Note: the PDK is modified. The flow below ran on ASAP7 with modified .lib files, in which the cells' delays, pin capacitances and power were randomly rescaled. The results are therefore not those of the original ASAP7. The other PDK files (.lef, .gds, wire RC) are unchanged.

<file path="src/rtl/clk_rst_seq_if.sv">
// clk_rst_seq_if
//   Groups the sequencer's status and control signals into one bundle.
//   master : the sequencer (samples mmcm_locked/retry_req, drives the rest)
//   slave  : the surrounding logic / MMCM side
// Signals:
//   mmcm_locked   MMCM locked status (asynchronous to sys_clk)
//   retry_req     single-cycle pulse that leaves FAULT
//   mmcm_rst      MMCM reset, active-high
//   domain_rst    per-domain resets, active-high, bit 0 released first
//   ready         all domains released and MMCM locked
//   fail          sticky fault flag
//   lock_loss_cnt saturating count of lock losses seen while running
//   state         HOLD=0, WAIT_LOCK=1, STAGGER=2, RUN=3, FAULT=4
interface clk_rst_seq_if #(
  parameter int NUM_DOMAINS = 3,
  parameter int CNT_W       = 8
);
  logic                   mmcm_locked;
  logic                   retry_req;
  logic                   mmcm_rst;
  logic [NUM_DOMAINS-1:0] domain_rst;
  logic                   ready;
  logic                   fail;
  logic [CNT_W-1:0]       lock_loss_cnt;
  logic [2:0]             state;

  modport master (
    input  mmcm_locked, retry_req,
    output mmcm_rst, domain_rst, ready, fail, lock_loss_cnt, state
  );

  modport slave (
    output mmcm_locked, retry_req,
    input  mmcm_rst, domain_rst, ready, fail, lock_loss_cnt, state
  );
endinterface

</file>
<file path="src/rtl/clk_rst_seq.sv">
// clk_rst_seq
//   Clock/reset sequencer in the sys_clk domain. Holds the MMCM in reset,
//   qualifies its locked status, then releases the downstream domain resets
//   one at a time in index order. Lock loss re-sequences from HOLD, lock
//   timeouts retry, and repeated timeouts park the block in a sticky FAULT.
// Ports:
//   sys_clk    block clock
//   sys_rst_n  asynchronous active-low reset
//   bus        clk_rst_seq_if.master (see interface file for signal list)
module clk_rst_seq #(
  parameter int SYNC_STAGES     = 2,
  parameter int RST_HOLD_CYCLES = 16,
  parameter int LOCK_STABLE     = 4,
  parameter int LOCK_TIMEOUT    = 1024,
  parameter int MAX_RETRIES     = 3,
  parameter int NUM_DOMAINS     = 3,
  parameter int STAGGER_CYCLES  = 8,
  parameter int CNT_W           = 8
) (
  input  logic          sys_clk,
  input  logic          sys_rst_n,
  clk_rst_seq_if.master bus
);

  localparam int HOLD_W = $clog2(RST_HOLD_CYCLES + 1);
  localparam int STAB_W = $clog2(LOCK_STABLE + 1);
  localparam int TO_W   = $clog2(LOCK_TIMEOUT + 1);
  localparam int RTR_W  = $clog2(MAX_RETRIES + 1);
  localparam int SUB_W  = $clog2(STAGGER_CYCLES + 1);

  localparam logic [HOLD_W-1:0] HOLD_LAST = HOLD_W'(RST_HOLD_CYCLES);
  localparam logic [STAB_W-1:0] STAB_LAST = STAB_W'(LOCK_STABLE - 1);
  localparam logic [TO_W-1:0]   TO_LAST   = TO_W'(LOCK_TIMEOUT - 1);
  localparam logic [RTR_W-1:0]  RTR_MAX   = RTR_W'(MAX_RETRIES);
  localparam logic [SUB_W-1:0]  SUB_LAST  = SUB_W'(STAGGER_CYCLES - 1);

  typedef enum logic [2:0] {
    HOLD      = 3'd0,
    WAIT_LOCK = 3'd1,
    STAGGER   = 3'd2,
    RUN       = 3'd3,
    FAULT     = 3'd4
  } state_t;

  state_t                 state_reg;
  logic [SYNC_STAGES-1:0] sync_reg;
  logic [HOLD_W-1:0]      hold_cnt_reg;
  logic [STAB_W-1:0]      stable_cnt_reg;
  logic [TO_W-1:0]        timeout_cnt_reg;
  logic [RTR_W-1:0]       retry_cnt_reg;
  logic [SUB_W-1:0]       sub_cnt_reg;
  logic                   mmcm_rst_reg;
  logic [NUM_DOMAINS-1:0] domain_rst_reg;
  logic                   ready_reg;
  logic                   fail_reg;
  logic [CNT_W-1:0]       lock_loss_cnt_reg;

  logic                   locked_s;
  logic                   lock_qualified;
  logic [RTR_W-1:0]       retry_inc;
  logic [NUM_DOMAINS-1:0] domain_shift;

  assign locked_s       = sync_reg[SYNC_STAGES-1];
  assign lock_qualified = locked_s && (stable_cnt_reg == STAB_LAST);
  assign retry_inc      = retry_cnt_reg + RTR_W'(1);
  // Shifting zeros in from bit 0 makes out-of-order release impossible.
  assign domain_shift   = domain_rst_reg << 1;

  always_ff @(posedge sys_clk or negedge sys_rst_n) begin
    if (!sys_rst_n) begin
      state_reg         <= HOLD;
      sync_reg          <= '0;
      hold_cnt_reg      <= '0;
      stable_cnt_reg    <= '0;
      timeout_cnt_reg   <= '0;
      retry_cnt_reg     <= '0;
      sub_cnt_reg       <= '0;
      mmcm_rst_reg      <= 1'b1;
      domain_rst_reg    <= '1;
      ready_reg         <= 1'b0;
      fail_reg          <= 1'b0;
      lock_loss_cnt_reg <= '0;
    end else begin
      sync_reg <= {sync_reg[SYNC_STAGES-2:0], bus.mmcm_locked};

      case (state_reg)
        HOLD: begin
          mmcm_rst_reg   <= 1'b1;
          domain_rst_reg <= '1;
          ready_reg      <= 1'b0;
          if (hold_cnt_reg == HOLD_LAST) begin
            state_reg       <= WAIT_LOCK;
            mmcm_rst_reg    <= 1'b0;
            stable_cnt_reg  <= '0;
            timeout_cnt_reg <= '0;
          end else begin
            hold_cnt_reg <= hold_cnt_reg + HOLD_W'(1);
          end
        end

        WAIT_LOCK: begin
          if (lock_qualified) begin
            state_reg     <= STAGGER;
            retry_cnt_reg <= '0;
            sub_cnt_reg   <= '0;
          end else begin
            stable_cnt_reg <= locked_s ? stable_cnt_reg + STAB_W'(1) : '0;
            // Timeout only matters while the lock is not yet qualified.
            if (timeout_cnt_reg == TO_LAST) begin
              retry_cnt_reg <= retry_inc;
              mmcm_rst_reg  <= 1'b1;
              // The transition edge itself counts as the first hold cycle.
              hold_cnt_reg  <= HOLD_W'(1);
              if (retry_inc == RTR_MAX) begin
                state_reg <= FAULT;
                fail_reg  <= 1'b1;
              end else begin
                state_reg <= HOLD;
              end
            end else begin
              timeout_cnt_reg <= timeout_cnt_reg + TO_W'(1);
            end
          end
        end

        STAGGER: begin
          // Lock loss wins over a release due on the same edge.
          if (!locked_s) begin
            state_reg      <= HOLD;
            mmcm_rst_reg   <= 1'b1;
            domain_rst_reg <= '1;
            ready_reg      <= 1'b0;
            hold_cnt_reg   <= HOLD_W'(1);
          end else if (sub_cnt_reg == SUB_LAST) begin
            sub_cnt_reg    <= '0;
            domain_rst_reg <= domain_shift;
            if (domain_shift == '0) begin
              state_reg <= RUN;
              ready_reg <= 1'b1;
            end
          end else begin
            sub_cnt_reg <= sub_cnt_reg + SUB_W'(1);
          end
        end

        RUN: begin
          if (!locked_s) begin
            state_reg      <= HOLD;
            mmcm_rst_reg   <= 1'b1;
            domain_rst_reg <= '1;
            ready_reg      <= 1'b0;
            hold_cnt_reg   <= HOLD_W'(1);
            if (lock_loss_cnt_reg != '1)
              lock_loss_cnt_reg <= lock_loss_cnt_reg + CNT_W'(1);
          end
        end

        FAULT: begin
          mmcm_rst_reg   <= 1'b1;
          domain_rst_reg <= '1;
          ready_reg      <= 1'b0;
          fail_reg       <= 1'b1;
          if (bus.retry_req) begin
            state_reg     <= HOLD;
            fail_reg      <= 1'b0;
            retry_cnt_reg <= '0;
            hold_cnt_reg  <= HOLD_W'(1);
          end
        end

        default: begin
          state_reg      <= HOLD;
          mmcm_rst_reg   <= 1'b1;
          domain_rst_reg <= '1;
          ready_reg      <= 1'b0;
          hold_cnt_reg   <= '0;
        end
      endcase
    end
  end

  assign bus.state         = state_reg;
  assign bus.mmcm_rst      = mmcm_rst_reg;
  assign bus.domain_rst    = domain_rst_reg;
  assign bus.ready         = ready_reg;
  assign bus.fail          = fail_reg;
  assign bus.lock_loss_cnt = lock_loss_cnt_reg;

endmodule

</file>
<file path="src/flat_wrapper.sv">
// flat-port wrapper written by rule: the top's interface ports become plain ports
module clk_rst_seq_flat 
#(
  parameter int SYNC_STAGES     = 2,
  parameter int RST_HOLD_CYCLES = 16,
  parameter int LOCK_STABLE     = 4,
  parameter int LOCK_TIMEOUT    = 1024,
  parameter int MAX_RETRIES     = 3,
  parameter int NUM_DOMAINS     = 3,
  parameter int STAGGER_CYCLES  = 8,
  parameter int CNT_W           = 8
)
  (sys_clk, sys_rst_n, bus_mmcm_locked, bus_retry_req, bus_mmcm_rst, bus_domain_rst, bus_ready, bus_fail, bus_lock_loss_cnt, bus_state);
  clk_rst_seq_if #(.NUM_DOMAINS(NUM_DOMAINS), .CNT_W(CNT_W)) bus_i ();
  input  logic sys_clk;
  input  logic sys_rst_n;
  input wire logic [$bits(bus_i.mmcm_locked)-1:0] bus_mmcm_locked;
  input wire logic [$bits(bus_i.retry_req)-1:0] bus_retry_req;
  output wire logic [$bits(bus_i.mmcm_rst)-1:0] bus_mmcm_rst;
  output wire logic [$bits(bus_i.domain_rst)-1:0] bus_domain_rst;
  output wire logic [$bits(bus_i.ready)-1:0] bus_ready;
  output wire logic [$bits(bus_i.fail)-1:0] bus_fail;
  output wire logic [$bits(bus_i.lock_loss_cnt)-1:0] bus_lock_loss_cnt;
  output wire logic [$bits(bus_i.state)-1:0] bus_state;
  assign bus_i.mmcm_locked = bus_mmcm_locked;
  assign bus_i.retry_req = bus_retry_req;
  assign bus_mmcm_rst = bus_i.mmcm_rst;
  assign bus_domain_rst = bus_i.domain_rst;
  assign bus_ready = bus_i.ready;
  assign bus_fail = bus_i.fail;
  assign bus_lock_loss_cnt = bus_i.lock_loss_cnt;
  assign bus_state = bus_i.state;
  clk_rst_seq #(.SYNC_STAGES(SYNC_STAGES), .RST_HOLD_CYCLES(RST_HOLD_CYCLES), .LOCK_STABLE(LOCK_STABLE), .LOCK_TIMEOUT(LOCK_TIMEOUT), .MAX_RETRIES(MAX_RETRIES), .NUM_DOMAINS(NUM_DOMAINS), .STAGGER_CYCLES(STAGGER_CYCLES), .CNT_W(CNT_W)) u_core (.sys_clk(sys_clk), .sys_rst_n(sys_rst_n), .bus(bus_i));
endmodule
</file>
<file path="config.mk">
export PLATFORM = asap7
export DESIGN_NAME = clk_rst_seq_flat
export DESIGN_NICKNAME = d
export VERILOG_FILES = /design/src/rtl/clk_rst_seq_if.sv /design/src/rtl/clk_rst_seq.sv /design/src/flat_wrapper.sv
export SDC_FILE = /design/constraint.sdc
export NUM_CORES = 1
export LEC_CHECK = 0
export ABC_AREA = 1
export ABC_CLOCK_PERIOD_IN_PS = 230
export BUFFER_PORTS_ARGS = -buffer_cell BUFx3_ASAP7_75t_R
export CORE_MARGIN = 2
export CORE_UTILIZATION = 40
export CORNER = TC
export CTS_CLUSTER_SIZE = 12
export DETAILED_ROUTE_END_ITERATION = 8
export PLACE_DENSITY = 0.56
export RECOVER_POWER = 50
export SYNTH_ARGS = -nofsm -noshare
export SYNTH_HDL_FRONTEND = slang
export SYNTH_SLANG_ARGS = --single-unit
export TC_NLDM_LIB_FILES = /design/modified/asap7sc7p5t_AO_RVT_TT_nldm_211120.lib /design/modified/asap7sc7p5t_INVBUF_RVT_TT_nldm_220122.lib /design/modified/asap7sc7p5t_OA_RVT_TT_nldm_211120.lib /design/modified/asap7sc7p5t_SIMPLE_RVT_TT_nldm_211120.lib /design/modified/asap7sc7p5t_SEQ_RVT_TT_nldm_220123.lib
</file>
<file path="constraint.sdc">
# times in ps, capacitances in fF
create_clock -name sys_clk -period 230 [get_ports sys_clk]
set_input_delay 23 -clock sys_clk [delete_from_list [all_inputs] [get_ports sys_clk]]
set_output_delay 23 -clock sys_clk [all_outputs]
set_load 0.5 [all_outputs]
</file>
<file path="asap7_excerpts/config.mk">
# Excerpt of asap7/config.mk
# The design's config.mk overrides what is set with ?=.
export DONT_USE_CELLS          = *x1p*_ASAP7* *xp*_ASAP7*
export DONT_USE_CELLS          += SDF* ICG*
export IO_PLACER_H             ?= M4
export IO_PLACER_V             ?= M5
export MIN_ROUTING_LAYER       ?= M2
export MIN_CLK_ROUTING_LAYER   ?= M4
export MAX_ROUTING_LAYER       ?= M7
</file>
<file path="asap7_excerpts/tech.lef">
# Excerpt of asap7/lef/asap7_tech_1x_201209.lef
LAYER M2
  TYPE ROUTING ;
  DIRECTION HORIZONTAL ;
  WIDTH 0.018 ;
  PITCH 0.045 0.036 ;
END M2
LAYER M3
  TYPE ROUTING ;
  DIRECTION VERTICAL ;
  PITCH 0.036 ;
  WIDTH 0.018 ;
END M3
LAYER M4
  TYPE ROUTING ;
  DIRECTION HORIZONTAL ;
  PITCH 0.048 ;
  WIDTH 0.024 ;
END M4
LAYER M5
  TYPE ROUTING ;
  DIRECTION VERTICAL ;
  PITCH 0.048 ;
  WIDTH 0.024 ;
END M5
LAYER M6
  TYPE ROUTING ;
  DIRECTION HORIZONTAL ;
  PITCH 0.064 ;
  WIDTH 0.032 ;
END M6
LAYER M7
  TYPE ROUTING ;
  DIRECTION VERTICAL ;
  PITCH 0.064 ;
  WIDTH 0.032 ;
  TYPE ROUTING ;
  DIRECTION VERTICAL ;
END M7
# Excerpt of asap7/lef/asap7sc7p5t_28_R_1x_220121a.lef
SITE asap7sc7p5t
  CLASS CORE ;
  SIZE 0.054 BY 0.270 ;
END asap7sc7p5t
</file>
<file path="asap7_excerpts/setRC.tcl">
# Excerpt of asap7/setRC.tcl
# Resistance in kohm and capacitance in fF, per um of wire. Final timing uses extracted values instead.
set_layer_rc -layer M2 -resistance 4.62311E-02 -capacitance 1.84542E-01
set_layer_rc -layer M3 -resistance 3.63251E-02 -capacitance 1.53955E-01
set_layer_rc -layer M4 -resistance 2.03083E-02 -capacitance 1.89434E-01
set_layer_rc -layer M5 -resistance 1.93005E-02 -capacitance 1.71593E-01
set_layer_rc -layer M6 -resistance 1.18619E-02 -capacitance 1.76146E-01
set_layer_rc -layer M7 -resistance 1.25311E-02 -capacitance 1.47030E-01
set_wire_rc -signal -resistance 3.23151E-02 -capacitance 1.73323E-01
set_wire_rc -clock -resistance 5.13971E-02 -capacitance 1.44549E-01
</file>
<file path="asap7_excerpts/modified/cells.lib">
/* modified .lib: these are not the original PDK's values */
/* Excerpt of the modified library that the flow read. Cells: for some kinds of gate, the type with
   the most total area after synthesis (run 1). It also covers part of the worst setup path after
   synthesis (run 1). Delay tables are given for some arcs of that path, cut to the rows and columns
   near its slews and loads. Of an arc's conditions, only those that set its delay on the path are
   kept. Further tables are examples, with their first few index points only. Units and nominal
   conditions, the same in each file, are given once. Everything else is left out. */
/* /design/modified/asap7sc7p5t_AO_RVT_TT_nldm_211120.lib (modified) */
library (asap7sc7p5t_AO_RVT_TT_nldm_211120) {
  delay_model : table_lookup;
  capacitive_load_unit (1,ff);
  leakage_power_unit : "1pW";
  time_unit : "1ps";
  voltage_unit : "1V";
  nom_voltage : 0.7;
  lu_table_template (delay_template_7x7_x1) {
    variable_1 : input_net_transition;
    variable_2 : total_output_net_capacitance;
  }
  cell (AOI21x1_ASAP7_75t_R) {
    area : 0.11664;
    leakage_power () {
      value : 156.16;
    }
    pin (Y) {
      direction : output;
      function : "(!A1 * !B) + (!A2 * !B)";
      max_capacitance : 23.04;
      timing () {
        related_pin : "A1";
        timing_sense : negative_unate;
        timing_type : combinational;
        cell_rise (delay_template_7x7_x1) {
          index_1 ("5, 10, 20");
          index_2 ("0.36, 0.72");
          values ( \
            "5.59231, 6.63815", \
            "6.44592, 7.48184", \
            "7.71956, 8.96662" \
          );
        }
      }
    }
    pin (A1) {
      direction : input;
      capacitance : 1.02352;
      rise_capacitance : 1.01092;
      fall_capacitance : 1.02352;
    }
    pin (A2) {
      direction : input;
      capacitance : 0.886226;
      rise_capacitance : 0.886226;
      fall_capacitance : 0.885468;
    }
    pin (B) {
      direction : input;
      capacitance : 1.04362;
      rise_capacitance : 1.04362;
      fall_capacitance : 1.04181;
    }
  }
}
/* /design/modified/asap7sc7p5t_INVBUF_RVT_TT_nldm_220122.lib (modified) */
library (asap7sc7p5t_INVBUF_RVT_TT_nldm_211120) {
  lu_table_template (delay_template_7x7_x1) {
    variable_1 : input_net_transition;
    variable_2 : total_output_net_capacitance;
  }
  cell (BUFx12f_ASAP7_75t_R) {
    area : 0.26244;
    pin (Y) {
      direction : output;
      function : "A";
      max_capacitance : 368.64;
      timing () {
        related_pin : "A";
        timing_sense : positive_unate;
        timing_type : combinational;
        cell_rise (delay_template_7x7_x1) {
          index_1 ("10, 20, 40");
          index_2 ("11.52, 23.04");
          values ( \
            "12.7056, 15.6315", \
            "14.7989, 17.727", \
            "18.0066, 20.9938" \
          );
        }
      }
    }
    pin (A) {
      direction : input;
      capacitance : 2.53031;
      rise_capacitance : 2.53031;
      fall_capacitance : 2.52872;
    }
  }
  cell (BUFx6f_ASAP7_75t_R) {
    area : 0.1458;
    leakage_power () {
      value : 442.014;
    }
    pin (Y) {
      direction : output;
      function : "A";
      max_capacitance : 184.32;
    }
    pin (A) {
      direction : input;
      capacitance : 1.2991;
      rise_capacitance : 1.29783;
      fall_capacitance : 1.2991;
    }
  }
  cell (INVx1_ASAP7_75t_R) {
    area : 0.04374;
    leakage_power () {
      value : 53.2052;
    }
    pin (Y) {
      direction : output;
      function : "!A";
      max_capacitance : 46.08;
    }
    pin (A) {
      direction : input;
      capacitance : 0.489743;
      rise_capacitance : 0.489743;
      fall_capacitance : 0.489521;
    }
  }
  cell (INVx6_ASAP7_75t_R) {
    area : 0.11664;
    pin (Y) {
      direction : output;
      function : "!A";
      max_capacitance : 368.64;
      timing () {
        related_pin : "A";
        timing_sense : negative_unate;
        timing_type : combinational;
        cell_rise (delay_template_7x7_x1) {
          index_1 ("10, 20");
          index_2 ("5.76, 11.52");
          values ( \
            "6.29326, 8.86657", \
            "8.37566, 11.3363" \
          );
        }
      }
    }
    pin (A) {
      direction : input;
      capacitance : 2.75113;
      rise_capacitance : 2.75113;
      fall_capacitance : 2.75032;
    }
  }
}
/* /design/modified/asap7sc7p5t_OA_RVT_TT_nldm_211120.lib (modified) */
library (asap7sc7p5t_OA_RVT_TT_nldm_211120) {
  lu_table_template (delay_template_7x7_x1) {
    variable_1 : input_net_transition;
    variable_2 : total_output_net_capacitance;
  }
  power_lut_template (power_template_7x7_x1) {
    variable_1 : input_transition_time;
    variable_2 : total_output_net_capacitance;
  }
  cell (OAI21x1_ASAP7_75t_R) {
    area : 0.11664;
    leakage_power () {
      value : 144.288;
    }
    pin (Y) {
      direction : output;
      function : "(!A1 * !A2) + (!B)";
      max_capacitance : 46.08;
      timing () {
        related_pin : "B";
        timing_sense : negative_unate;
        timing_type : combinational;
        when : "(!A1 * A2)";
        cell_rise (delay_template_7x7_x1) {
          index_1 ("5, 10");
          index_2 ("0.72, 1.44");
          values ( \
            "3.76556, 4.72425", \
            "4.86562, 5.90424" \
          );
        }
      }
      internal_power () {
        related_pin : "B";
        when : "(!A1 * A2)";
        rise_power (power_template_7x7_x1) {
          index_1 ("5, 10");
          index_2 ("0.72, 1.44, 2.88");
          values ( \
            "0.289014, 0.292118, 0.297106", \
            "0.280595, 0.286217, 0.28826" \
          );
        }
      }
    }
    pin (A1) {
      direction : input;
      capacitance : 1.14577;
      rise_capacitance : 1.14577;
      fall_capacitance : 1.12996;
    }
    pin (A2) {
      direction : input;
      capacitance : 0.981072;
      rise_capacitance : 0.981072;
      fall_capacitance : 0.980995;
    }
    pin (B) {
      direction : input;
      capacitance : 1.28821;
      rise_capacitance : 1.28601;
      fall_capacitance : 1.28821;
    }
  }
}
/* /design/modified/asap7sc7p5t_SIMPLE_RVT_TT_nldm_211120.lib (modified) */
library (asap7sc7p5t_SIMPLE_RVT_TT_nldm_211120) {
  lu_table_template (delay_template_7x7_x1) {
    variable_1 : input_net_transition;
    variable_2 : total_output_net_capacitance;
  }
  power_lut_template (power_template_7x7_x1) {
    variable_1 : input_transition_time;
    variable_2 : total_output_net_capacitance;
  }
  cell (AND3x1_ASAP7_75t_R) {
    area : 0.08748;
    leakage_power () {
      value : 78.5928;
    }
    pin (Y) {
      direction : output;
      function : "(A * B * C)";
      max_capacitance : 46.08;
      timing () {
        related_pin : "A";
        timing_sense : positive_unate;
        timing_type : combinational;
        cell_rise (delay_template_7x7_x1) {
          index_1 ("5, 10, 20");
          index_2 ("0.72, 1.44, 2.88");
          values ( \
            "21.6842, 25.4287, 31.8327", \
            "22.967, 26.7584, 33.0888", \
            "25.8044, 29.4869, 35.8796" \
          );
        }
      }
    }
    pin (A) {
      direction : input;
      capacitance : 0.524882;
      rise_capacitance : 0.524301;
      fall_capacitance : 0.524882;
    }
    pin (B) {
      direction : input;
      capacitance : 0.492183;
      rise_capacitance : 0.492183;
      fall_capacitance : 0.48158;
    }
    pin (C) {
      direction : input;
      capacitance : 0.491538;
      rise_capacitance : 0.491538;
      fall_capacitance : 0.479957;
    }
  }
  cell (NAND2x1_ASAP7_75t_R) {
    area : 0.08748;
    leakage_power () {
      value : 99.4467;
    }
    pin (Y) {
      direction : output;
      function : "(!A) + (!B)";
      max_capacitance : 46.08;
      timing () {
        related_pin : "A";
        timing_sense : negative_unate;
        timing_type : combinational;
        cell_rise (delay_template_7x7_x1) {
          index_1 ("10, 20, 40, 80");
          index_2 ("0.72, 1.44, 2.88");
          values ( \
            "8.94845, 11.214, 15.478", \
            "11.6555, 13.8783, 18.1952", \
            "15.7853, 18.737, 23.7874", \
            "21.6015, 25.7871, 32.5246" \
          );
        }
      }
      internal_power () {
        related_pin : "B";
        rise_power (power_template_7x7_x1) {
          index_1 ("5, 10");
          index_2 ("0.72, 1.44, 2.88");
          values ( \
            "0.201651, 0.209672, 0.216169", \
            "0.193718, 0.200002, 0.207272" \
          );
        }
      }
    }
    pin (A) {
      direction : input;
      capacitance : 1.02979;
      rise_capacitance : 1.02979;
      fall_capacitance : 0.99213;
    }
    pin (B) {
      direction : input;
      capacitance : 1.02994;
      rise_capacitance : 1.0284;
      fall_capacitance : 1.02994;
    }
  }
  cell (NOR2x1_ASAP7_75t_R) {
    area : 0.08748;
    leakage_power () {
      value : 68.1121;
    }
    pin (Y) {
      direction : output;
      function : "(!A * !B)";
      max_capacitance : 46.08;
    }
    pin (A) {
      direction : input;
      capacitance : 0.791074;
      rise_capacitance : 0.761357;
      fall_capacitance : 0.791074;
    }
    pin (B) {
      direction : input;
      capacitance : 0.803572;
      rise_capacitance : 0.803572;
      fall_capacitance : 0.801621;
    }
  }
  cell (NOR2x2_ASAP7_75t_R) {
    area : 0.1458;
    pin (Y) {
      direction : output;
      function : "(!A * !B)";
      max_capacitance : 92.16;
      timing () {
        related_pin : "B";
        timing_sense : negative_unate;
        timing_type : combinational;
        cell_fall (delay_template_7x7_x1) {
          index_1 ("10, 20");
          index_2 ("5.76, 11.52");
          values ( \
            "16.6654, 26.2411", \
            "20.2168, 29.7325" \
          );
        }
      }
    }
    pin (A) {
      direction : input;
      capacitance : 1.52532;
      rise_capacitance : 1.47149;
      fall_capacitance : 1.52532;
    }
    pin (B) {
      direction : input;
      capacitance : 1.62016;
      rise_capacitance : 1.62016;
      fall_capacitance : 1.61438;
    }
  }
  cell (OR3x1_ASAP7_75t_R) {
    area : 0.08748;
    leakage_power () {
      value : 98.7865;
    }
    pin (Y) {
      direction : output;
      function : "(A) + (B) + (C)";
      max_capacitance : 46.08;
      timing () {
        related_pin : "A";
        timing_sense : positive_unate;
        timing_type : combinational;
        cell_rise (delay_template_7x7_x1) {
          index_1 ("5, 10");
          index_2 ("0.72, 1.44, 2.88");
          values ( \
            "9.18024, 11.2918, 15.3047", \
            "10.3365, 12.4441, 16.4633" \
          );
        }
      }
    }
    pin (A) {
      direction : input;
      capacitance : 0.556018;
      rise_capacitance : 0.556018;
      fall_capacitance : 0.554047;
    }
    pin (B) {
      direction : input;
      capacitance : 0.519878;
      rise_capacitance : 0.509238;
      fall_capacitance : 0.519878;
    }
    pin (C) {
      direction : input;
      capacitance : 0.520147;
      rise_capacitance : 0.508515;
      fall_capacitance : 0.520147;
    }
  }
  cell (TIEHIx1_ASAP7_75t_R) {
    area : 0.04374;
    leakage_power () {
      value : 1.12235;
    }
    pin (H) {
      direction : output;
      function : "1";
    }
  }
  cell (XOR2x2_ASAP7_75t_R) {
    area : 0.16038;
    leakage_power () {
      value : 193.829;
    }
    pin (Y) {
      direction : output;
      function : "(A * !B) + (!A * B)";
      max_capacitance : 92.16;
      timing () {
        related_pin : "A";
        timing_sense : positive_unate;
        timing_type : combinational;
        when : "!B";
        cell_rise (delay_template_7x7_x1) {
          index_1 ("5, 10");
          index_2 ("1.44, 2.88, 5.76");
          values ( \
            "23.5173, 27.5057, 34.3412", \
            "24.7488, 28.7345, 35.5699" \
          );
        }
      }
    }
    pin (A) {
      direction : input;
      capacitance : 0.837962;
      rise_capacitance : 0.763624;
      fall_capacitance : 0.837962;
    }
    pin (B) {
      direction : input;
      capacitance : 0.884548;
      rise_capacitance : 0.884548;
      fall_capacitance : 0.877547;
    }
  }
}
/* /design/modified/asap7sc7p5t_SEQ_RVT_TT_nldm_220123.lib (modified) */
library (asap7sc7p5t_SEQ_RVT_TT_nldm_220123) {
  lu_table_template (delay_template_7x7) {
    variable_1 : input_net_transition;
    variable_2 : total_output_net_capacitance;
  }
  power_lut_template (passive_power_template_7x1) {
    variable_1 : input_transition_time;
  }
  cell (DFFASRHQNx1_ASAP7_75t_R) {
    area : 0.37908;
    leakage_power () {
      value : 245.272;
    }
    pin (QN) {
      direction : output;
      function : "IQN";
      max_capacitance : 46.08;
      timing () {
        related_pin : "CLK";
        timing_sense : non_unate;
        timing_type : rising_edge;
        cell_fall (delay_template_7x7) {
          index_1 ("5, 10");
          index_2 ("1.44, 2.88");
          values ( \
            "49.413, 57.1337", \
            "50.8792, 58.6036" \
          );
        }
      }
    }
    pin (CLK) {
      direction : input;
      capacitance : 0.388835;
      rise_capacitance : 0.388835;
      fall_capacitance : 0.387321;
      internal_power () {
        when : "(!D * !RESETN * !SETN * !QN)";
        rise_power (passive_power_template_7x1) {
          index_1 ("5, 10");
          values ( \
            "0.248323, 0.24562" \
          );
        }
      }
    }
    pin (D) {
      direction : input;
      capacitance : 0.47181;
      rise_capacitance : 0.47181;
      fall_capacitance : 0.469354;
    }
    pin (RESETN) {
      direction : input;
      capacitance : 0.621424;
      rise_capacitance : 0.621424;
      fall_capacitance : 0.619352;
    }
    pin (SETN) {
      direction : input;
      capacitance : 0.906738;
      rise_capacitance : 0.904882;
      fall_capacitance : 0.906738;
    }
    ff (IQN,IQNN) {
      clear : "!SETN";
      clocked_on : "CLK";
      next_state : "!D";
      preset : "!RESETN";
    }
  }
}
</file>
(results with the modified .lib)
======== Use of the excerpt's cells after synthesis (run 1) ========
cells by type
  cell              count  total area (µm²)
  DFFASRHQNx1       44     16.680
  OAI21x1           37     4.316
  NAND2x1           42     3.674
  INVx1             57     2.493
  NOR2x1            21     1.837
  OR3x1             21     1.837
  AOI21x1           15     1.750
  XOR2x2            7      1.123
  NOR2x2            5      0.729
  BUFx6f            2      0.292
  BUFx12f           1      0.262
  AND3x1            2      0.175
  INVx6             1      0.117
  TIEHIx1           1      0.044
  other types (16)  43     4.534
  total             299    39.862

======== Slew, load and delay along the worst setup path after synthesis (run 1) ========
Ideal clock, no wire load.
start of the path
  kind .................................... flip-flop to flip-flop
  clock arrival at the launching flip-flop .. 0.0 ps
arcs
  cell         timing arc  edges         slew at the input (ps)  fanout  load capacitance (fF)  arc delay (ps)
  DFFASRHQNx1  CLK -> QN   rise -> fall  0.0                     3       2.87                   55.6
  NAND2x1      A -> Y      fall -> rise  32.4                    1       1.62                   17.5
  NOR2x2       B -> Y      rise -> fall  19.2                    10      9.79                   26.6
  NAND2x1      A -> Y      fall -> rise  45.1                    1       1.29                   19.0
  OAI21x1      B -> Y      rise -> fall  19.6                    4       3.59                   13.6
  OA21x2       B -> Y      fall -> fall  18.3                    4       4.88                   18.1
  INVx6        A -> Y      fall -> rise  14.5                    8       9.73                   9.1
  BUFx12f      A -> Y      rise -> rise  11.8                    10      12.43                  13.3
  NAND2x2      B -> Y      rise -> fall  9.6                     1       1.29                   5.9
  OAI21x1      B -> Y      fall -> rise  7.0                     1       0.47                   3.9
end of the path
  data arrival time ....................... 182.5 ps
  data required time ...................... 214.1 ps
  path slack .............................. 31.6 ps

(results with the modified .lib)
==> flow_summary.ini, run 1 <==
[route]
finalWirelength_um = 658
wl_per_cell_um = 1.47
ant_nets = 0
1st_pass_router_iterations = 3
drtIter0Drc = 81
m3WireLength_um = 313
detail_route.wirelength.m2_um = 290
route.detailed.vias_per_inst = 5.78
route.vias.total = 2583
routed-wl-m4_um = 43
detail_route.drc_violations = 0

[placed_design]
globalplace.congestion = 0.530
placed_cells_incl_taps = 436
place.detailed.hpwl_um = 521
buffer_ports.inserted = 20

[floorplanning]
start_util_pct = 41.5
site_row_count = 36
die_height_um = 14.0
floorplan.die_area_um2 = 195
die_width_um = 14.0
fp.coreArea_um2 = 96.1
num_io_pins = 21

[synthesis]
syn-cell-area_um2 = 39.9
syn_area_per_cell_um2 = 0.133
seq_area_frac_synth_pct = 41.8
synth.lib_cells_used.distinct = 30
synthesis_warnings = 1
ys_top_cells_by_area = DFFASRHQNx1_ASAP7_75t_R 42%, OAI21x1_ASAP7_75t_R 11%, NAND2x1_ASAP7_75t_R 9.2%, INVx1_ASAP7_75t_R 6.3%, NOR2x1_ASAP7_75t_R 4.6%
syn_inst = 299
post-synth-top-area-cell = DFFASRHQNx1_ASAP7_75t_R
postSynthRegisterBits = 44
synth_top_area_share_pct = 41.8

[layout]
insertedDiodeCount = 0
post_route_cells_drive_above_1_share_pct = 18.1
largest_reg_flops = 11
area.growth.synth_to_final_pct = 16.0
layout.cells.non_filler = 447
layout.cells.most_common_list = 57 x INVx1_ASAP7_75t_R, 44 x DFFASRHQNx1_ASAP7_75t_R, 44 x TIEHIx1_ASAP7_75t_R, 42 x NAND2x1_ASAP7_75t_R, 37 x OAI21x1_ASAP7_75t_R
num-fill-cells = 572
final_common_cell = INVx1_ASAP7_75t_R
design.final.nets = 378

[grt]
first_global_vias = 2385
grt_pass1_wl_mm = 1.14
grt_usage_pct = 4.35
largest_net_degree_at_the_start_of_global_routing = 45
remaining_global_route_overflow = 0

[worst_setup_path]
crit_start = u_core.timeout_cnt_reg[0]
setup.worst_path.start_class = flop
cp-end-kind = flop
worst-setup-path-type = flop to flop
critical_path_peak_fanout = 6
arrival_time_at_the_worst_endpoint_ps = 220
critical_path_required_ps = 250
critical_r2r_launch = u_core.timeout_cnt_reg[0]

[clock_network]
quantity_of_gates_resized_following_cts = 0
cts.repair_timing.setup_buffer_count = 0
ctsHtreeMaxLevel = 2
ctsLongestPathBuffers = 2
worstSkewPairLatency_ps = 34
clockRootBuffer = BUFx2_ASAP7_75t_R
clock_sinks = 44
post_cts_hold_buffer_count = 3
cts.clk_slew.worst_paths_ps = 23
cts_tree = done
cts-buffers-inserted = 5

[sta]
layout_skew_ps = 3.40
final_max_slew_viol_count = 0
finalHoldWorstSlack_ps = 4.99
slew-limit-headroom_pct = 61.4
final_period_minus_worst_setup_slack_ps = 200
total_negative_slack_for_setup_checks_ps = 0
final_min_period_over_clock_period_pct = 87.1
timing.final.hold_violations = 0
timing.final.setup_violations = 0
rsz0062_at_grt = no
fmaxAchievable_mhz = 4990
transition_time_of_the_tightest_slew_check_pin_ps = 124

[power]
total_leakage_power_nw = 31.6
power.density_mw_per_mm2 = 20300
peakVddDrop_v = 0.00480
post-layout-total-power_mw = 0.939

[run]
drv_cap = 0

[worst_hold_path]
min-delay-start = bus_mmcm_locked
worst_hold_path_type = primary input to flop

[outcome]
outcome = finished, final reports clean
-- Yosys cell counts, drive strengths merged --
cell and number:
NAND2 43, NOR3 1, DFFASRHQN 44, OA21 5, XOR2 7, TIEHI 1, OAI21 37, AOI221 2
NOR2 26, OR3 21, AOI21 15, OR2 3, AND2 1, OR4 1, AOI211 1, OA211 2
BUF 3, AO21 18, NAND3 2, INV 64, AND3 2
-- kinds of logic after synthesis --
| family | Yosys count | synth area share [%] |
|---|---|---|
| AO/OA/AOI/OAI | 80 | 22.5 |
| XOR/XNOR | 7 | 2.82 |
| other | 1 | 0.110 |
| buffers and inverters | 67 | 8.92 |
| AND/OR/NAND/NOR | 100 | 23.8 |
| flip-flops | 44 | 41.8 |
-- through the flow --
| step | util, % | cell area, um2 | worst slack, ps |
|---|---|---|---|
| CTS | 48.3 | 46.4 | 29.6 |
| finish | 48.1 | 46.2 | 29.8 |
| global placement | 47.3 | 45.5 | 32.4 |
| detailed placement | 47.3 | 45.5 | 31.5 |
| global route | 48.1 | 46.2 | 21.2 |
| floorplan | - | 41.7 | 31.6 |
-- report_power, final --
part           total [mW]  switching, mW  internal (mW)  leakage (nW)
registers           0.284         0.0512          0.233          5.87
clock network       0.110         0.0646         0.0456         0.780
logic               0.545          0.326          0.219          25.0
total               0.939          0.441          0.497          31.6
-- final timing paths --
path / to / slack, ps / cells past startpoint
max reg2reg: u_core.bus.state[1] / 30 / 8
min reg2reg: u_core.sync_reg[1] / 36 / 1
max in group asynchronous: u_core.bus.mmcm_rst / 160 / 2
min in group asynchronous: u_core.hold_cnt_reg[2] / 10 / 2
min: u_core.sync_reg[0] / 5 / 3
max: u_core.bus.state[1] / 30 / 8
-- routing by layer --
layer / vias up / share of wire, % / global-route usage [%]
M1: 1048 / - / -
M2: 1435 / 44 / 10.4
M3: 87 / 48 / 8.35
M4: 13 / 6.5 / 1.35
M5: 0 / 1.7 / 1.01
M6: 0 / 0 / 0
M7: - / 0 / 0
-- final cells by class --
class                           count  area [um2]  share of cell area, %
Sequential cell                    44        16.7                   36.1
Clock inverter                      1      0.0729                  0.158
Tie cell                           44        1.92                   4.16
Timing Repair Buffer               28        2.29                   4.95
Clock buffer                        7       0.598                   1.29
Multi-Input combinational cell    187        19.6                   42.3
Inverter                           64        3.00                   6.49
Tap cell                           72        2.10                   4.54
-- worst max-delay path, cell delays in order (launching register included) --
cell and delay, ps:
DFFASRHQNx1_ASAP7_75t_R 62, INVx1_ASAP7_75t_R 17, NAND2x1_ASAP7_75t_R 12, NOR2x2_ASAP7_75t_R 15, NAND2x1_ASAP7_75t_R 10, OAI21x1_ASAP7_75t_R 20
OAI21x1_ASAP7_75t_R 19, OR2x2_ASAP7_75t_R 21, OAI21x1_ASAP7_75t_R 7
Note: power is estimated with default switching activity, not from simulation.
==> run 2, diff against run 1 <==
Settings changed: CORE_ASPECT_RATIO set to 0.6.
(results with the modified .lib)
==> run 2 against run 1 <==
  * Sequential power about the same
  * Clock skew decreased by 1.3 ps
  * Total power increased by 0.57%
  * Cell area decreased by 1.2%
  * Routed wire length increased by 7.1%
  * Utilization decreased by 0.92 points
  * Non-clock buffer count decreased by 1
  * Largest cell class unchanged
  * Highest routed layer unchanged
==> flow_summary.ini, run 2 (synthesis gave the netlist of run 1 again) <==
[floorplanning]
site_row_count = 28
floorplan.die_area_um2 = 198
die_width_um = 16.9
start_util_pct = 41.2
die_height_um = 11.7
num_io_pins = 21
fp.coreArea_um2 = 96.8

[route]
m3WireLength_um = 298
route.detailed.vias_per_inst = 6.20
ant_nets = 0
routed-wl-m4_um = 45
1st_pass_router_iterations = 2
route.vias.total = 2659
detail_route.drc_violations = 0
drtIter0Drc = 55
finalWirelength_um = 705
wl_per_cell_um = 1.64
detail_route.wirelength.m2_um = 350

[grt]
grt_pass1_wl_mm = 1.14
first_global_vias = 2281
grt_usage_pct = 4.48
largest_net_degree_at_the_start_of_global_routing = 45
remaining_global_route_overflow = 0

[power]
total_leakage_power_nw = 31.5
peakVddDrop_v = 0.00503
power.density_mw_per_mm2 = 20700
post-layout-total-power_mw = 0.944

[worst_setup_path]
critical_path_required_ps = 251
path_common_cell = OAI21x1_ASAP7_75t_R
setup.worst_path.start_class = flop
cp-end-kind = flop
critical_path_buf_inv_count = 1
arrival_time_at_the_worst_endpoint_ps = 227
worst-setup-path-type = flop to flop
critical_path_peak_fanout = 6
worst_path_max_delay_cell = DFFASRHQNx1_ASAP7_75t_R
cpLargestDelayFamily = flip-flops
slowest_stage_delay_on_critical_path_ps = 61
worstPathCellList = INVx1 -> NAND2x1 -> NOR2x2 -> NAND2x1 -> OAI21x1 -> OAI21x1 -> OR2x2 -> OAI21x1

[clock_network]
clockRootBuffer = BUFx4_ASAP7_75t_R
cts.clk_slew.worst_paths_ps = 14
cts_tree = done
clock_sinks = 44
cts.repair_timing.setup_buffer_count = 0
ctsLongestPathBuffers = 2
cts-buffers-inserted = 5
quantity_of_gates_resized_following_cts = 0
post_cts_hold_buffer_count = 3
ctsHtreeMaxLevel = 2
worstSkewPairLatency_ps = 36

[sta]
transition_time_of_the_tightest_slew_check_pin_ps = 129
total_negative_slack_for_setup_checks_ps = 0
fmaxAchievable_mhz = 4860
rsz0062_at_grt = no
timing.final.setup_violations = 0
layout_skew_ps = 2.13
final_max_slew_viol_count = 0
slew-limit-headroom_pct = 59.7
final_min_period_over_clock_period_pct = 89.5
timing.final.hold_violations = 0
final_period_minus_worst_setup_slack_ps = 206

[outcome]
outcome = finished, final reports clean

[placed_design]
buffer_ports.inserted = 20
globalplace.congestion = 0.544
place.detailed.hpwl_um = 551

[layout]
area.growth.synth_to_final_pct = 14.6
num-fill-cells = 525
largest_reg_flops = 11
layout.cells.most_common_list = 58 x INVx1_ASAP7_75t_R, 44 x DFFASRHQNx1_ASAP7_75t_R, 44 x TIEHIx1_ASAP7_75t_R, 42 x NAND2x1_ASAP7_75t_R, 37 x OAI21x1_ASAP7_75t_R
post_route_cells_drive_above_1_share_pct = 17.4
final_common_cell = INVx1_ASAP7_75t_R
design.final.nets = 377
insertedDiodeCount = 0

[worst_hold_path]
worst_hold_path_type = primary input to flop

[run]
drv_cap = 0
-- run 2: power breakdown --
group / leakage [nW] / switching [mW] / internal, mW / total, mW
clock network: 0.819 / 0.0630 / 0.0510 / 0.114
registers: 5.87 / 0.0532 / 0.234 / 0.287
logic: 24.8 / 0.327 / 0.216 / 0.543
-- run 2: path summary, 6_finish.rpt --
path                                              to  slack, ps                      start  cells past startpoint
max                              u_core.bus.state[0]         24  u_core.timeout_cnt_reg[0]                      8
min reg2reg                       u_core.sync_reg[1]         36         u_core.sync_reg[0]                      1
min                               u_core.sync_reg[0]          6            bus_mmcm_locked                      3
max reg2reg                      u_core.bus.state[0]         24  u_core.timeout_cnt_reg[0]                      8
max in group asynchronous        u_core.bus.mmcm_rst        166                  sys_rst_n                      2
min in group asynchronous  u_core.timeout_cnt_reg[6]         11                  sys_rst_n                      2
-- run 2: worst reg2reg max path: stages, from the launching register on --
cell	delay (ps)
DFFASRHQNx1_ASAP7_75t_R	61
INVx1_ASAP7_75t_R	18
NAND2x1_ASAP7_75t_R	12
NOR2x2_ASAP7_75t_R	16
NAND2x1_ASAP7_75t_R	11
OAI21x1_ASAP7_75t_R	22
OAI21x1_ASAP7_75t_R	21
OR2x2_ASAP7_75t_R	23
OAI21x1_ASAP7_75t_R	8
-- run 2: final cells by class --
class	count	area, um2	area share (%)
clock buffer	6	0.627	1.37
clock inverter	1	0.0437	0.0957
inverter	64	3.00	6.57
multi-input combinational	187	19.6	42.9
sequential	44	16.7	36.5
tap	56	1.63	3.57
tie	44	1.92	4.21
timing repair buffer	27	2.20	4.82
-- run 2: per-stage QoR --
step	utilization (%)	setup WS, ps	area [um2]	std cells	hold slack, ps
2_1_floorplan	-	31.6	41.7	342	0.333
3_3_place_gp	46.4	27.4	44.9	419	23.5
3_5_place_dp	46.4	27.7	44.9	419	23.5
4_1_cts	47.3	24.8	45.8	429	3.93
5_1_grt	47.2	14.9	45.7	429	3.45
6_report	47.2	24.3	45.7	429	5.82
-- run 2: metal layers --
| layer | GRT usage (%) | vias to the layer above | share of wire [%] |
|---|---|---|---|
| M1 | - | 1046 | - |
| M2 | 12.2 | 1487 | 50 |
| M3 | 7.44 | 101 | 42 |
| M4 | 1.43 | 25 | 6.4 |
| M5 | 0.876 | 0 | 1.4 |
| M6 | 0 | 0 | 0 |
| M7 | 0 | - | 0 |
==> run 3, diff against run 2 <==
--- a/config.mk
+++ b/config.mk
@@ -6,5 +6,4 @@
 export NUM_CORES = 1
 export LEC_CHECK = 0
-export ABC_AREA = 1
 export ABC_CLOCK_PERIOD_IN_PS = 230
 export BUFFER_PORTS_ARGS = -buffer_cell BUFx3_ASAP7_75t_R
--- a/constraint.sdc
+++ b/constraint.sdc
@@ -3,3 +3,3 @@
 set_input_delay 23 -clock sys_clk [delete_from_list [all_inputs] [get_ports sys_clk]]
 set_output_delay 23 -clock sys_clk [all_outputs]
-set_load 0.5 [all_outputs]
+set_load 1 [all_outputs]
(results with the modified .lib)
==> run 3 against run 2 <==
  * Non-clock buffer count up 25
  * Die area decreased by 6.3%
  * Count of clock-buffer cells in the layout is the same
  * Critical path depth decreased by 2
  * First-iteration DRC count grew to 2.6 times the previous value
  * Cell count decreased by 6.5%
  * Critical path type unchanged
  * Utilization grew 4.5 points
==> flow_summary.ini, run 3 <==
[layout]
post_route_cells_drive_above_1_share_pct = 28.4
area.growth.synth_to_final_pct = 22.1
layout.cells.most_common_list = 44 x BUFx3_ASAP7_75t_R, 44 x DFFASRHQNx1_ASAP7_75t_R, 44 x TIEHIx1_ASAP7_75t_R, 43 x INVx1_ASAP7_75t_R, 21 x OR3x1_ASAP7_75t_R
largest_reg_flops = 11
design.final.nets = 352
insertedDiodeCount = 0

[power]
power.density_mw_per_mm2 = 20600
peakVddDrop_v = 0.00488
post-layout-total-power_mw = 0.915
total_leakage_power_nw = 32.7

[worst_setup_path]
setup.worst_path.start_class = flop
worst_path_max_delay_cell = DFFASRHQNx1_ASAP7_75t_R
critical_path_peak_fanout = 8
arrival_time_at_the_worst_endpoint_ps = 239
worstPathCellList = BUFx3 -> INVx1 -> AND3x1 -> AO21x2 -> AND5x1 -> AO21x1
critical_path_required_ps = 251
slowest_stage_delay_on_critical_path_ps = 61
cp-end-kind = flop
worst-setup-path-type = flop to flop

[synthesis]
syn_inst = 257
synthesis_warnings = 1
seq_area_frac_synth_pct = 45.9
synth_async_sr_flop_share_pct = 100
synth.lib_cells_used.distinct = 31
synth_top_area_share_pct = 45.9
post-synth-top-area-cell = DFFASRHQNx1_ASAP7_75t_R
syn-cell-area_um2 = 36.3
postSynthRegisterBits = 44
ys_top_cells_by_area = DFFASRHQNx1_ASAP7_75t_R 46%, OR3x1_ASAP7_75t_R 5.1%, INVx1_ASAP7_75t_R 4.9%, OR4x1_ASAP7_75t_R 3.9%, AO21x1_ASAP7_75t_R 3.6%
syn_area_per_cell_um2 = 0.141
ys_dominant_reg_cell = DFFASRHQNx1_ASAP7_75t_R
synth_most_common_cell = DFFASRHQNx1_ASAP7_75t_R
synth.top_cells.by_count = 44 x DFFASRHQNx1_ASAP7_75t_R, 41 x INVx1_ASAP7_75t_R, 21 x OR3x1_ASAP7_75t_R

[clock_network]
cts.clk_slew.worst_paths_ps = 15
post_cts_hold_buffer_count = 3
quantity_of_gates_resized_following_cts = 0
worstSkewPairLatency_ps = 36
clockRootBuffer = BUFx4_ASAP7_75t_R
cts.repair_timing.setup_buffer_count = 0
cts-buffers-inserted = 5
clock_sinks = 44
ctsLongestPathBuffers = 2
ctsHtreeMaxLevel = 2
cts_tree = done

[sta]
finalHoldWorstSlack_ps = 6.05
layout_skew_ps = 2.72
slew-limit-headroom_pct = 61.8
timing.final.hold_violations = 0
final_min_period_over_clock_period_pct = 95.0
final_period_minus_worst_setup_slack_ps = 218
fmaxAchievable_mhz = 4580
rsz0062_at_grt = no
transition_time_of_the_tightest_slew_check_pin_ps = 122
timing.final.setup_violations = 0
final_max_slew_viol_count = 0

[placed_design]
globalplace.congestion = 0.558
buffer_ports.inserted = 20
place.detailed.hpwl_um = 561

[route]
wl_per_cell_um = 1.82
1st_pass_router_iterations = 4
drtIter0Drc = 145
finalWirelength_um = 729
route.vias.total = 2672
detail_route.drc_violations = 0
ant_nets = 0
route.detailed.vias_per_inst = 6.66

[grt]
first_global_vias = 2264
remaining_global_route_overflow = 0
grt_pass1_wl_mm = 1.17
largest_net_degree_at_the_start_of_global_routing = 45
grt_usage_pct = 5.00

[floorplanning]
site_row_count = 26
num_io_pins = 21
floorplan.die_area_um2 = 186
start_util_pct = 42.4
die_height_um = 11.4
die_width_um = 16.3
fp.coreArea_um2 = 85.7

[run]
drv_cap = 0

[outcome]
outcome = finished, final reports clean

[worst_hold_path]
worst_hold_path_type = primary input to flop
==> run 3: changes by cell type in the layout (fill, tap and decap cells not counted), moves of 11 or more <==
cell	change
BUFx3_ASAP7_75t_R	+28
NAND2x1_ASAP7_75t_R	-31
OAI21x1_ASAP7_75t_R	-27
OR4x1_ASAP7_75t_R	+13
NOR2x1_ASAP7_75t_R	-11
INVx1_ASAP7_75t_R	-15
==> run 3: cells by family (layout without fill, tap and decap cells) <==
group	after synthesis	after routing	share of synthesized area [%]
compound gates	60	60	18.9
xor+xnor	4	4	1.77
buf+inv	52	101	8.03
flops	44	44	45.9
other cells	1	44	0.120
simple gates	96	96	25.2
==> run 3: metal layers <==
layer | vias up | routed length [um] | share of wire [%] | global-route usage [%]
M1 | 1027 | - | - | -
M2 | 1491 | 376 | 52 | 14.5
M3 | 134 | 274 | 38 | 7.19
M4 | 20 | 67 | 9.2 | 1.99
M5 | 0 | 11 | 1.5 | 0.935
M6 | 0 | 0 | 0 | 0
M7 | - | 0 | 0 | 0
==> run 3: cell type report <==
| cell class | count | area, um2 |
|---|---|---|
| clock buffers | 6 | 0.627 |
| fillers | 485 | 41.3 |
| repair buffers | 52 | 4.51 |
| multi-input cells | 160 | 17.2 |
| tie cells | 44 | 1.92 |
| clock inverters | 2 | 0.0875 |
| flip-flops and latches | 44 | 16.7 |
| well taps | 52 | 1.52 |
| inverters | 41 | 1.79 |
==> run 3: worst paths after layout <==
| path | endpoint | slack (ps) | depth (start not counted) | start |
|---|---|---|---|---|
| setup / recovery | u_core.timeout_cnt_reg[1] | 12 | 6 | u_core.bus.state[0] |
| hold / removal | u_core.sync_reg[0] | 6 | 3 | bus_mmcm_locked |
| setup reg to reg | u_core.timeout_cnt_reg[1] | 12 | 6 | u_core.bus.state[0] |
| hold reg to reg | u_core.sync_reg[1] | 37 | 1 | u_core.sync_reg[0] |
| max in group asynchronous | u_core.bus.mmcm_rst | 161 | 2 | sys_rst_n |
| min in group asynchronous | u_core.bus.lock_loss_cnt[7] | 10 | 2 | sys_rst_n |
==> run 3: power by group <==
group          internal, mW  leakage [nW]  switching (mW)  total [mW]
combinational         0.269          25.8           0.240       0.510
sequential            0.242          6.03          0.0475       0.290
clock                0.0534         0.864          0.0617       0.115
==> run 3: worst max-delay path: cells and delay by family (launching register included) <==
| kind | cells | cell delay [ps] |
|---|---|---|
| AO/OA/AOI/OAI | 2 | 40 |
| AND/OR/NAND/NOR | 2 | 76 |
| buffers and inverters | 2 | 24 |
| flip-flops | 1 | 61 |
==> run 3: metrics by stage <==
stage,instance area [um2],setup WS [ps],setup TNS [ps],util [%],instances
after floorplan,38.8,-8.36,-25.1,-,300
after global placement,43.5,16.0,0,50.7,390
after detailed placement,43.5,14.7,0,50.7,390
after CTS,44.4,11.1,0,51.8,401
after global routing,44.4,1.70,0,51.8,401
final,44.4,11.5,0,51.8,401
